<file path="src/rtl/tc141_pipex.sv">
// Elastic DEPTH-stage valid/ready pipeline with bubble collapsing and synchronous flush.
// Optional occupancy counter output o_cnt is built when TC141_PIPEX_CNT_EN is defined.
module tc141_pipex #(
  parameter int unsigned      WIDTH       = 8,
  parameter int unsigned      DEPTH       = 2,
  parameter logic [WIDTH-1:0] RESET_VALUE = '0,
  parameter bit               RESET_ENB   = 1'b0
) (
  input  logic             clk,
  input  logic             rst_,
  input  logic             flush,
  input  logic             i_vld,
  output logic             i_rdy,
  input  logic [WIDTH-1:0] idat,
  output logic             o_vld,
  input  logic             o_rdy,
  output logic [WIDTH-1:0] odat
`ifdef TC141_PIPEX_CNT_EN
  ,
  output logic [$clog2(DEPTH+1)-1:0] o_cnt
`endif
);

  logic [DEPTH-1:0] vld_q;
  logic [DEPTH-1:0] vld_d;
  logic [DEPTH-1:0] adv_c;
  logic [DEPTH-1:0] src_vld_c;
  logic             adv_chain_c;
  logic [WIDTH-1:0] dat_q     [DEPTH] = '{default: RESET_VALUE};
  logic [WIDTH-1:0] dat_d     [DEPTH];
  logic [WIDTH-1:0] src_dat_c [DEPTH];

  // Advance chain: a stage may load when it is empty or everything downstream moves.
  always_comb begin
    adv_c       = '0;
    adv_chain_c = o_rdy;
    for (int k = int'(DEPTH) - 1; k >= 0; k--) begin
      adv_chain_c = !vld_q[k] | adv_chain_c;
      adv_c[k]    = adv_chain_c;
    end
  end

  // Source of each stage: upstream port for stage 0, previous stage otherwise.
  always_comb begin
    src_vld_c[0] = i_vld;
    src_dat_c[0] = idat;
    for (int unsigned k = 1; k < DEPTH; k++) begin
      src_vld_c[k] = vld_q[k-1];
      src_dat_c[k] = dat_q[k-1];
    end
  end

  // Next state; data only moves with a valid source so bubbles never clobber it.
  always_comb begin
    vld_d = vld_q;
    dat_d = dat_q;
    for (int unsigned k = 0; k < DEPTH; k++) begin
      if (adv_c[k]) begin
        vld_d[k] = src_vld_c[k];
        if (src_vld_c[k]) begin
          dat_d[k] = src_dat_c[k];
        end
      end
    end
    if (flush) begin
      vld_d = '0;
      dat_d = dat_q;
    end
  end

  always_ff @(posedge clk or posedge rst_) begin
    if (rst_) begin
      vld_q <= '0;
    end else begin
      vld_q <= vld_d;
    end
  end

  generate
    if (RESET_ENB) begin : g_dat_rst
      always_ff @(posedge clk or posedge rst_) begin
        if (rst_) begin
          for (int unsigned k = 0; k < DEPTH; k++) begin
            dat_q[k] <= RESET_VALUE;
          end
        end else begin
          dat_q <= dat_d;
        end
      end
    end else begin : g_dat_norst
      always_ff @(posedge clk) begin
        dat_q <= dat_d;
      end
    end
  endgenerate

  assign i_rdy = adv_c[0];
  assign o_vld = vld_q[DEPTH-1];
  assign odat  = dat_q[DEPTH-1];

`ifdef TC141_PIPEX_CNT_EN
  localparam int unsigned CW = $clog2(DEPTH+1);

  logic          in_xfer_c;
  logic          out_xfer_c;
  logic [CW-1:0] cnt_q;
  logic [CW-1:0] cnt_d;

  assign in_xfer_c  = i_vld & adv_c[0];
  assign out_xfer_c = vld_q[DEPTH-1] & o_rdy;

  // Occupancy tracks transfers; flush empties the pipe.
  always_comb begin
    cnt_d = cnt_q;
    if (flush) begin
      cnt_d = '0;
    end else if (in_xfer_c && !out_xfer_c) begin
      cnt_d = cnt_q + CW'(1);
    end else if (out_xfer_c && !in_xfer_c) begin
      cnt_d = cnt_q - CW'(1);
    end
  end

  always_ff @(posedge clk or posedge rst_) begin
    if (rst_) begin
      cnt_q <= '0;
    end else begin
      cnt_q <= cnt_d;
    end
  end

  assign o_cnt = cnt_q;
`endif

endmodule

</file>
<file path="config.mk">
export PLATFORM = asap7
export DESIGN_NAME = tc141_pipex
export DESIGN_NICKNAME = d
export VERILOG_FILES = /design/src/rtl/tc141_pipex.sv
export SDC_FILE = /design/constraint.sdc
export NUM_CORES = 1
export LEC_CHECK = 0
export ABC_AREA = 0
export BUFFER_PORTS_ARGS = -buffer_cell BUFx2_ASAP7_75t_R
export CAP_MARGIN = 20
export CORE_MARGIN = 0.5
export CORE_UTILIZATION = 24
export CORNER = BC
export DETAILED_ROUTE_END_ITERATION = 16
export HOLD_SLACK_MARGIN = 12.0
export PLACE_DENSITY = 0.45
export SLEW_MARGIN = 30
export SYNTH_ARGS = -nofsm -noshare
export SYNTH_HDL_FRONTEND = slang
export SYNTH_SLANG_ARGS = --single-unit
</file>
<file path="constraint.sdc">
# times in ps, capacitances in fF
create_clock -name clk -period 142 [get_ports clk]
set_clock_uncertainty 20 [all_clocks]
set_input_delay 0 -clock clk [delete_from_list [all_inputs] [get_ports clk]]
set_output_delay 0 -clock clk [all_outputs]
set_load 0.5 [all_outputs]
</file>
Yosys cells after proc, flatten, opt, wreduce, memory -nomap -nowiden
Cells that the tools add are included.

Muxes and demuxes: 3. Reductions and logical operators: 6. Bitwise logic cells: 3.

Operators by type and width (number): $reduce_and 3->1 (2); $reduce_bool 2->1 (2); $logic_not 1->1 (2); $mux 1 (2); $mux 2 (1); $or 1x1->1 (2); $not 1->1 (1).

Logic and storage cells: 16. Register bits: 18.

Longest topological paths before layout
Gate-level depths: netlist (run 1).

Depth in word-level cells: 5. Mapped depth: 4. Gate-level depth less buffers: 3.

Least setup slack after synthesis (run 1)
No wires, ideal clock.

Kind: register to register. From: register vld_q[0]. To: register dat_q[10] in the netlist's numbering. Setup slack: -16.9 ps. Cell stages (with the launch flop): 4. Arrival: 123.8 ps. Data required time: 106.9 ps. Setup time: 15.1 ps. Period minus slack after synthesis: 158.9 ps. Path through: DFFASRHQNx1 > OR3x2 > NAND3x1 > AO21x2.

Word-level cells in the longest chain between the ends: 3.

RTL lines: from (decl) (RTL line 24) `logic [DEPTH-1:0] vld_q;`; from (signal assigned) (RTL line 75) `vld_q <= vld_d;`; $logic_not 1->1 (RTL line 38) `adv_chain_c = !vld_q[k] | adv_chain_c;`; $or 1x1->1 (RTL line 38); $reduce_and 3->1 (no line); to (signal assigned) (RTL line 92) `dat_q <= dat_d;`; to (decl) (RTL line 29) `logic [WIDTH-1:0] dat_q [DEPTH] = '{default: RESET_VALUE};`.

No other way between the ends. A chain may end at the register's enable or synchronous reset.

Final worst setup path (run 1)
From: register vld_q[0]. To: register dat_q[11] in the netlist's numbering.

The elaborated chain is that of the path after synthesis.

==> summary.md, run 1 <==
| Metric | Value |
|---|---|
| R2r setup slk | `-13 ps` |
| Die H | `7.84 um` |
| Slew margin rel. | `88.9%` |
| Endpoints failing hold | `0` |
| Root buf cell | `BUFx2` |
| # clock sinks | `18` |
| CP Data Required Time | `156 ps` |
| Share of post-route cells with drive strength above 1 | `66.9%` |
| Mapped Cells | `89` |
| CORE AREA | `45.6 um^2` |
| Worst setup path endpoint | `dat_q[11]$_DFFE_PP_` |
| Initial core utilization | `24.6%` |
| Post-Syn Area | `11.2 um^2` |
| Synth unique cells | `18` |
| CP max FO | `6` |
| Pins Over Slew Limit | `0` |
| Syn_area_per_cell | `0.126 um^2` |
| Final min period | `155 ps` |
| Grt ovf | `0` |
| CP startpoint kind | `flip-flop` |
| Drt via density | `4.58` |
| Die X-Extent | `7.84 um` |
| IO Count | `23` |
| Synthesized flop and latch total | `18` |
| Buf/Inv on CP | `2` |
| Die area | `61.4 um^2` |
| CP Launch Point | `vld_q[0]$_DFFE_PP0P_` |
| Row cnt | `25` |
| Tcrit/Tclk final | `109%` |
| Max cap viols | `0` |
| Pwr/cell area | `26900 nW/um^2` |
| H-tree Lvls | `1` |
| LEAKAGE | `11.4 nW` |
| Clk Latency, worst-skew pair | `34 ps` |
| Highest clock rate | `6450 MHz` |
| Total track usage | `5.61%` |
| Crit Reg-Reg Endpoint | `dat_q[11]$_DFFE_PP_` |
| CP Class | `reg2reg` |
| Arrival @ worst endpoint | `169 ps` |
| Via Count | `1003` |
| DR WL M4 | `13 um` |
| Final #Nets | `183` |
| Area Overhead vs Synth | `70.5%` |
| Slowest stage delay, CP | `47 ps` |
| Reg2reg path depth | `5` |
| Largest net degree at the start of global routing | `11` |
| Violated checks | `setup timing` |
| CP delay by family, top | `flip-flops` |
| Drt drc | `0` |
| Crit-path cells | `OR3x2 > BUFx6f > BUFx3 > AND4x1 > AO21x2` |
| Final worst slack | `-13.0 ps` |
| Yosys warns | `1` |
| Setup TNS | `-183 ps` |
| Reg clk slew, reported paths | `24 ps` |
| Total CTS buffers | `3` |
| Worst Setup End Kind | `flip-flop` |
| Deepest clock path buffer count | `2` |
| Final ANT Viol Nets | `0` |
| Hold crit path type | `in2reg` |
| CP max-delay cell | `DFFASRHQNx1` |
| M3 WL | `122 um` |
| Worst Max-Slew Pin Slew | `35.4 ps` |
| Crit. path cell count | `5` |
| First-pass GRT wire length | `414 um` |
| Post-synthesis sequential area ratio | `48.3%` |
| WL final | `240 um` |
| PortBufs | `22` |
| CTS tree | `built` |
| DRT iter0 DRCs | `2` |
| Final Setup Violations | `19` |
| Hpwl dp | `150 um` |
| Vias in the first global route | `1006` |
| DR WL/cell | `1.10 um` |
| Non-filler cells, final | `219` |
| Drt pass-1 iters | `2` |
| FF-to-FF Start | `vld_q[0]$_DFFE_PP0P_` |
| M2 WL | `98 um` |
| DP Cell Count | `157` |
| VDD IR max | `4.40 mV` |
| # diodes | `0` |
| Gpl congestion | `0.487` |
| RSZ-0062 raised after global routing | `true` |
| Status | `finished, violations left` |
==> state kept, by name, indices dropped and copies added, names as in the netlist <==
signal,cells
dat_q,8
odat,8
vld_q,2
==> final cells by class <==
cell class	count	area [um^2]
multi-input cells	39	4.24
clock buffers	4	0.335
fillers	238	26.4
well taps	50	1.46
tie cells	2	0.0875
repair buffers	86	6.69
flip-flops and latches	18	5.42
inverters	20	0.904
==> cell families (layout without fill, tap and decap cells) <==
kind of cell    after synthesis  after routing  share of synthesized area (%)
compound gates               26             26                           22.9
simple gates                 13             13                           12.5
other cells                   1              2                          0.390
buf+inv                      31            110                           16.0
flops                        18             18                           48.3
==> metrics by stage <==
stage	setup WS, ps	util [%]	total power, W	instance area, um^2	hold slack (ps)
CTS	-11.7	42.0	0.000518	19.1	12.4
floorplan	-10.2	-	0.000357	11.4	-33.1
global placement	-10.4	31.3	0.000378	14.3	-20.1
global route	-16.2	42.0	0.000533	19.1	14.7
detailed placement	-12.3	31.3	0.000378	14.3	-19.6
finish	-13.0	42.0	0.000515	19.1	14.0
==> layout by cell type, fill, tap and decap left out, types with 2 or more instances in the layout <==
| cell type | n |
|---|---|
| AO21x2 | 8 |
| AO21x1 | 8 |
| OA21x2 | 8 |
| INVx1 | 18 |
| DFFASRHQNx1 | 2 |
| BUFx3 | 9 |
| AND4x1 | 8 |
| DFFHQNx1 | 16 |
| INVx2 | 2 |
| AOI21x1 | 2 |
| TIEHIx1 | 2 |
| BUFx2 | 76 |
| BUFx6f | 4 |
==> synthesized netlist by cell type (all sizes together) <==
| library cell | number | area, um^2 |
|---|---|---|
| INV | 20 | 0.889 |
| AO21 | 16 | 1.52 |
| DFFHQN | 16 | 4.67 |
| BUF | 11 | 0.904 |
| AND4 | 8 | 0.816 |
| OA21 | 8 | 0.816 |
| AOI21 | 2 | 0.233 |
| DFFASRHQN | 2 | 0.758 |
| NAND2 | 1 | 0.146 |
| NAND3 | 1 | 0.160 |
| NOR2 | 1 | 0.0875 |
| OR2 | 1 | 0.0875 |
| OR3 | 1 | 0.102 |
| TIEHI | 1 | 0.0437 |
==> how the worst min path moves through the flow <==
stage          startpoint                    to  slack, ps  depth (start not counted)
3_5_place_dp         rst_  vld_q[1]$_DFFE_PP0P_        -20                          2
2_1_floorplan        rst_  vld_q[0]$_DFFE_PP0P_        -33                          1
3_3_place_gp         rst_  vld_q[1]$_DFFE_PP0P_        -20                          2
4_1_cts             i_vld  vld_q[0]$_DFFE_PP0P_         12                          7
6_report            i_vld  vld_q[0]$_DFFE_PP0P_         14                          7
5_1_grt             i_vld  vld_q[0]$_DFFE_PP0P_         15                          7
==> what timing repair did <==
action	in CTS	in global routing
setup endpoints to repair	17	19
cloned	1	0
pin swaps	4	1
setup buffers	5	0
hold buffers	52	0
gates resized for setup	6	0
endpoints found under the hold margin	20	0
==> power breakdown <==
part           internal [W]  switching (W)  total (W)
Clock             0.0000456      0.0000629   0.000108
Sequential         0.000232     0.00000921   0.000241
Combinational      0.000105      0.0000611   0.000166
==> layer usage <==
layer	part of all wire [%]	up-vias	track usage (%)
M2	41	513	11.7
M6	0	0	0
M7	0	-	0
M1	-	435	-
M5	2.5	0	1.10
M3	51	43	11.8
M4	5.4	12	2.39
==> worst reg2reg max path: cells and delay by family (launching register included) <==
family / cells / stage delay [ps]
AO/OA/AOI/OAI: 1 / 17
buffers and inverters: 2 / 30
flip-flops: 1 / 47
AND/OR/NAND/NOR: 2 / 42
Note: power is estimated with default switching activity, not from simulation.
==> run 2, diff against run 1 <==
--- a/config.mk
+++ b/config.mk
@@ -5,15 +5,15 @@
 export SDC_FILE = /design/constraint.sdc
 export NUM_CORES = 1
 export LEC_CHECK = 0
-export ABC_AREA = 0
+export ABC_AREA = 1
 export BUFFER_PORTS_ARGS = -buffer_cell BUFx2_ASAP7_75t_R
 export CAP_MARGIN = 20
 export CORE_MARGIN = 0.5
-export CORE_UTILIZATION = 24
+export CORE_UTILIZATION = 35
 export CORNER = BC
 export DETAILED_ROUTE_END_ITERATION = 16
 export HOLD_SLACK_MARGIN = 12.0
-export PLACE_DENSITY = 0.45
+export PLACE_DENSITY = 0.58
 export SLEW_MARGIN = 30
 export SYNTH_ARGS = -nofsm -noshare
 export SYNTH_HDL_FRONTEND = slang
==> run 2 against run 1 <==
- the run still ends with setup timing unresolved
- first-iteration DRC count up 50%
- clock power about the same
- non-clock buffer count up 11
- die area down 16%
- cell area up 17%
- sequential power up 4%
- register-to-register slack better by 5 ps
- fmax up 3.2%
- clock-buffer cell count unchanged
- area after synthesis up 19%
- via count up 8.8%
- critical path type unchanged
- critical endpoint is now odat[0]$_DFFE_PP_
- largest power group unchanged
==> summary.md, run 2 <==
| Metric | Value |
|---|---|
| Tcrit/Tclk final | `106% (was 109%)` |
| Status | `finished, violations left (unchanged)` |
| Xor and xnor area share after synthesis | `0% (unchanged)` |
| H-tree Lvls | `1 (unchanged)` |
| # diodes | `0 (unchanged)` |
| DRT iter0 DRCs | `3 (was 2)` |
| VDD IR max | `5.76 mV (was 4.40 mV)` |
| Highest clock rate | `6660 MHz (was 6450 MHz)` |
| Syn_area_per_cell | `0.138 um^2 (was 0.126 um^2)` |
| Area of the multi-input gates | `6.30 um^2 (was 4.24 um^2)` |
| Pins Over Slew Limit | `0 (unchanged)` |
| CP Launch Point | `vld_q[1]$_DFFE_PP0P_ (was vld_q[0]$_DFFE_PP0P_)` |
| Place WS | `-11.1 ps (was -12.3 ps)` |
| Final min period | `150 ps (was 155 ps)` |
| Largest net degree at the start of global routing | `11 (unchanged)` |
| Mapped Cells | `97 (was 89)` |
| Max cap viols | `0 (unchanged)` |
| WL final | `268 um (was 240 um)` |
| Drt pass-1 iters | `2 (unchanged)` |
| Most frequent cell after synthesis | `INVx1 (unchanged)` |
| Worst Max-Slew Pin Slew | `29.4 ps (was 35.4 ps)` |
| Hold path depth | `1 (was 7)` |
| Row cnt | `22 (was 25)` |
| Synthesized flop and latch total | `18 (unchanged)` |
| DR WL/cell | `1.14 um (was 1.10 um)` |
| Slowest stage delay, CP | `53 ps (was 47 ps)` |
| Die H | `7.18 um (was 7.84 um)` |
| CTS tree | `built (unchanged)` |
| R2r setup slk | `-8 ps (was -13 ps)` |
| Synth unique cells | `18 (unchanged)` |
| Most common library cell in the layout ignoring fill and taps | `BUFx2 (unchanged)` |
| Most frequently used flop master after synthesis | `DFFHQNx1 (unchanged)` |
| CP Data Required Time | `147 ps (was 156 ps)` |
| Largest family of logic cells by synthesized area | `simple AND/OR/NAND/NOR gates (was compound AO/OA/AOI/OAI gates)` |
| Yosys warns | `1 (unchanged)` |
| Area Overhead vs Synth | `67.9% (was 70.5%)` |
| Final ANT Viol Nets | `0 (unchanged)` |
| Total track usage | `7.43% (was 5.61%)` |
| PortBufs | `22 (unchanged)` |
| Crit-path cells | `NOR2x2 > BUFx6f > INVx6 > AND2x4 > OAI21x1 (was OR3x2 > BUFx6f > BUFx3 > AND4x1 > AO21x2)` |
| Drt drc | `0 (unchanged)` |
| Endpoints failing hold | `0 (unchanged)` |
| Top cell type's share of synthesized area | `34.9% (was 41.6%)` |
| Reg clk slew, reported paths | `24 ps (about the same)` |
| Die area | `51.5 um^2 (was 61.4 um^2)` |
| Crit Reg-Reg Endpoint | `odat[0]$_DFFE_PP_ (was dat_q[11]$_DFFE_PP_)` |
| Reg2reg path depth | `5 (unchanged)` |
| CORE AREA | `36.2 um^2 (was 45.6 um^2)` |
| Root buf cell | `BUFx2 (unchanged)` |
| IO Count | `23 (unchanged)` |
| Storage element area | `5.42 um^2 (unchanged)` |
| Deepest clock path buffer count | `2 (unchanged)` |
| RSZ-0062 raised after global routing | `true (unchanged)` |
| Arrival @ worst endpoint | `155 ps (was 169 ps)` |
| Total CTS buffers | `3 (unchanged)` |
| Slew margin rel. | `90.8% (was 88.9%)` |
| Vias in the first global route | `1089 (was 1006)` |
| CP startpoint kind | `flip-flop (unchanged)` |
| Initial core utilization | `36.8% (was 24.6%)` |
| Gpl congestion | `0.471 (was 0.487)` |
| Grt ovf | `0 (unchanged)` |
| Async set-or-reset flop fraction in the synthesized netlist | `11.1% (unchanged)` |
| Post-route cell area | `22.4 um^2 (was 19.1 um^2)` |
| FF-to-FF Start | `vld_q[1]$_DFFE_PP0P_ (was vld_q[0]$_DFFE_PP0P_)` |
| Final #Nets | `205 (was 183)` |
| Die X-Extent | `7.18 um (was 7.84 um)` |
| Fill count | `188 (was 238)` |
| DP Area | `16.9 um^2 (was 14.3 um^2)` |
| Post-Syn Area | `13.4 um^2 (was 11.2 um^2)` |
| Violated checks | `setup timing (unchanged)` |
| First-pass GRT wire length | `463 um (was 414 um)` |
| Non-filler cells, final | `235 (was 219)` |
| Post-synthesis sequential area ratio | `40.6% (was 48.3%)` |
| Top Metal Used | `M5 (unchanged)` |
| Most frequent cells in the layout | `BUFx2, INVx1, DFFHQNx1 (unchanged)` |
| DP Cell Count | `166 (was 157)` |
| Compound-cell area share of the yosys netlist | `16.3% (was 22.9%)` |
| M3 WL | `136 um (was 122 um)` |
| CP delay by family, top | `flip-flops (unchanged)` |
| Tot Pwr | `0.000525 W (was 0.000515 W)` |
| Pwr/cell area | `23400 nW/um^2 (was 26900 nW/um^2)` |
| Clk Latency, worst-skew pair | `33 ps (was 34 ps)` |
| Hold crit path type | `reg2reg (was in2reg)` |
| Hold_ws | `15.4 ps (was 14.0 ps)` |
| Hpwl dp | `158 um (was 150 um)` |
| Final Setup Violations | `20 (was 19)` |
| Via Count | `1091 (was 1003)` |
| DR WL M4 | `11 um (was 13 um)` |
| Largest area contributor in the netlist | `DFFHQNx1 (unchanged)` |
| Drt via density | `4.64 (was 4.58)` |
| # clock sinks | `18 (unchanged)` |
| CP max-delay cell | `DFFASRHQNx1 (unchanged)` |
| Worst Hold Path EP | `odat[7]$_DFFE_PP_ (was vld_q[0]$_DFFE_PP0P_)` |
| Worst Setup End Kind | `flip-flop (unchanged)` |
| Top post-synthesis cells by area | `DFFHQNx1, NAND3x1, OAI21x1, INVx1, DFFASRHQNx1 (was DFFHQNx1, INVx1, AND4x1, AO21x2, OA21x2)` |
| Share of post-route cells with drive strength above 1 | `59.2% (was 66.9%)` |
| Most frequent cells after synthesis | `INVx1, DFFHQNx1, NAND3x1, OAI21x1 (was INVx1, DFFHQNx1)` |
| Post-synthesis simple-gate area fraction | `29.9% (was 12.5%)` |
| CP Class | `reg2reg (unchanged)` |
| M2 WL | `108 um (was 98 um)` |
| Hold path start | `odat[7]$_DFFE_PP_ (was i_vld)` |
| CP max FO | `8 (was 6)` |
| Final worst slack | `-8.16 ps (was -13.0 ps)` |
| Adder-cell area share of the yosys netlist | `0% (unchanged)` |
| LEAKAGE | `13.7 nW (was 11.4 nW)` |
| Buf/Inv on CP | `2 (unchanged)` |
[run 2: cell count changes in the layout (fill, tap and decap cells not counted), moves of 4 or more]
cell / delta
NAND3x1: +14
AO21x1: -7
OA21x2: -7
BUFx2: +7
OAI21x1: +15
BUFx6f: +4
AO21x2: -8
NAND2x1: +8
AND4x1: -8
[run 2: final cells by class]
cell class	instances	area share (%)
Timing Repair Buffer	97	34.7
Multi-Input combinational cell	48	28.1
Sequential cell	18	24.2
Tap cell	44	5.72
Inverter	22	5.40
Clock buffer	4	1.50
Tie cell	2	0.390
[run 2: layer usage]
| layer | GRT usage [%] | vias up |
|---|---|---|
| M1 | - | 479 |
| M2 | 16.6 | 559 |
| M3 | 14.8 | 39 |
| M4 | 1.41 | 14 |
| M5 | 3.52 | 0 |
| M6 | 0 | 0 |
| M7 | 0 | - |
[run 2: how the worst max path moves through the flow]
stage                               end  slack [ps]  cells after the start
global placement    dat_q[12]$_DFFE_PP_          -9                      4
global route          odat[0]$_DFFE_PP_         -12                      5
CTS                               i_rdy         -10                      3
detailed placement  dat_q[15]$_DFFE_PP_         -11                      4
floorplan           dat_q[10]$_DFFE_PP_         -10                      4
finish                odat[0]$_DFFE_PP_          -8                      5
[run 2: cells by family after synthesis]
| group | Yosys count |
|---|---|
| buffers and inverters | 30 |
| AND/OR/NAND/NOR | 29 |
| AO/OA/AOI/OAI | 19 |
| flip-flops | 18 |
| other | 1 |
[run 2: worst register-to-register path: stages (launching register included)]
cell and delay, ps:
DFFASRHQNx1 53, NOR2x2 15, BUFx6f 16, INVx6 7, AND2x4 20, OAI21x1 12
[run 2: what timing repair did]
| action | in CTS | in global routing |
|---|---|---|
| gates cloned | 0 | 0 |
| setup buffers | 4 | 1 |
| hold endpoints to repair | 20 | 0 |
| pin swaps | 2 | 15 |
| endpoints found under the setup margin | 15 | 19 |
| resized for setup | 4 | 3 |
| hold buffers | 60 | 0 |
[run 2: where the power goes]
part	internal [W]	switching (W)
clock	0.0000457	0.0000626
combinational	0.0000895	0.0000758
sequential	0.000233	0.0000188
total	0.000368	0.000157
[run 2: through the flow]
stage | TNS [ps] | util [%]
floorplan | -157 | -
global placement | -67.8 | 46.7
detailed placement | -83.1 | 46.7
CTS | -76.7 | 61.3
global route | -199 | 61.9
finish | -102 | 61.9
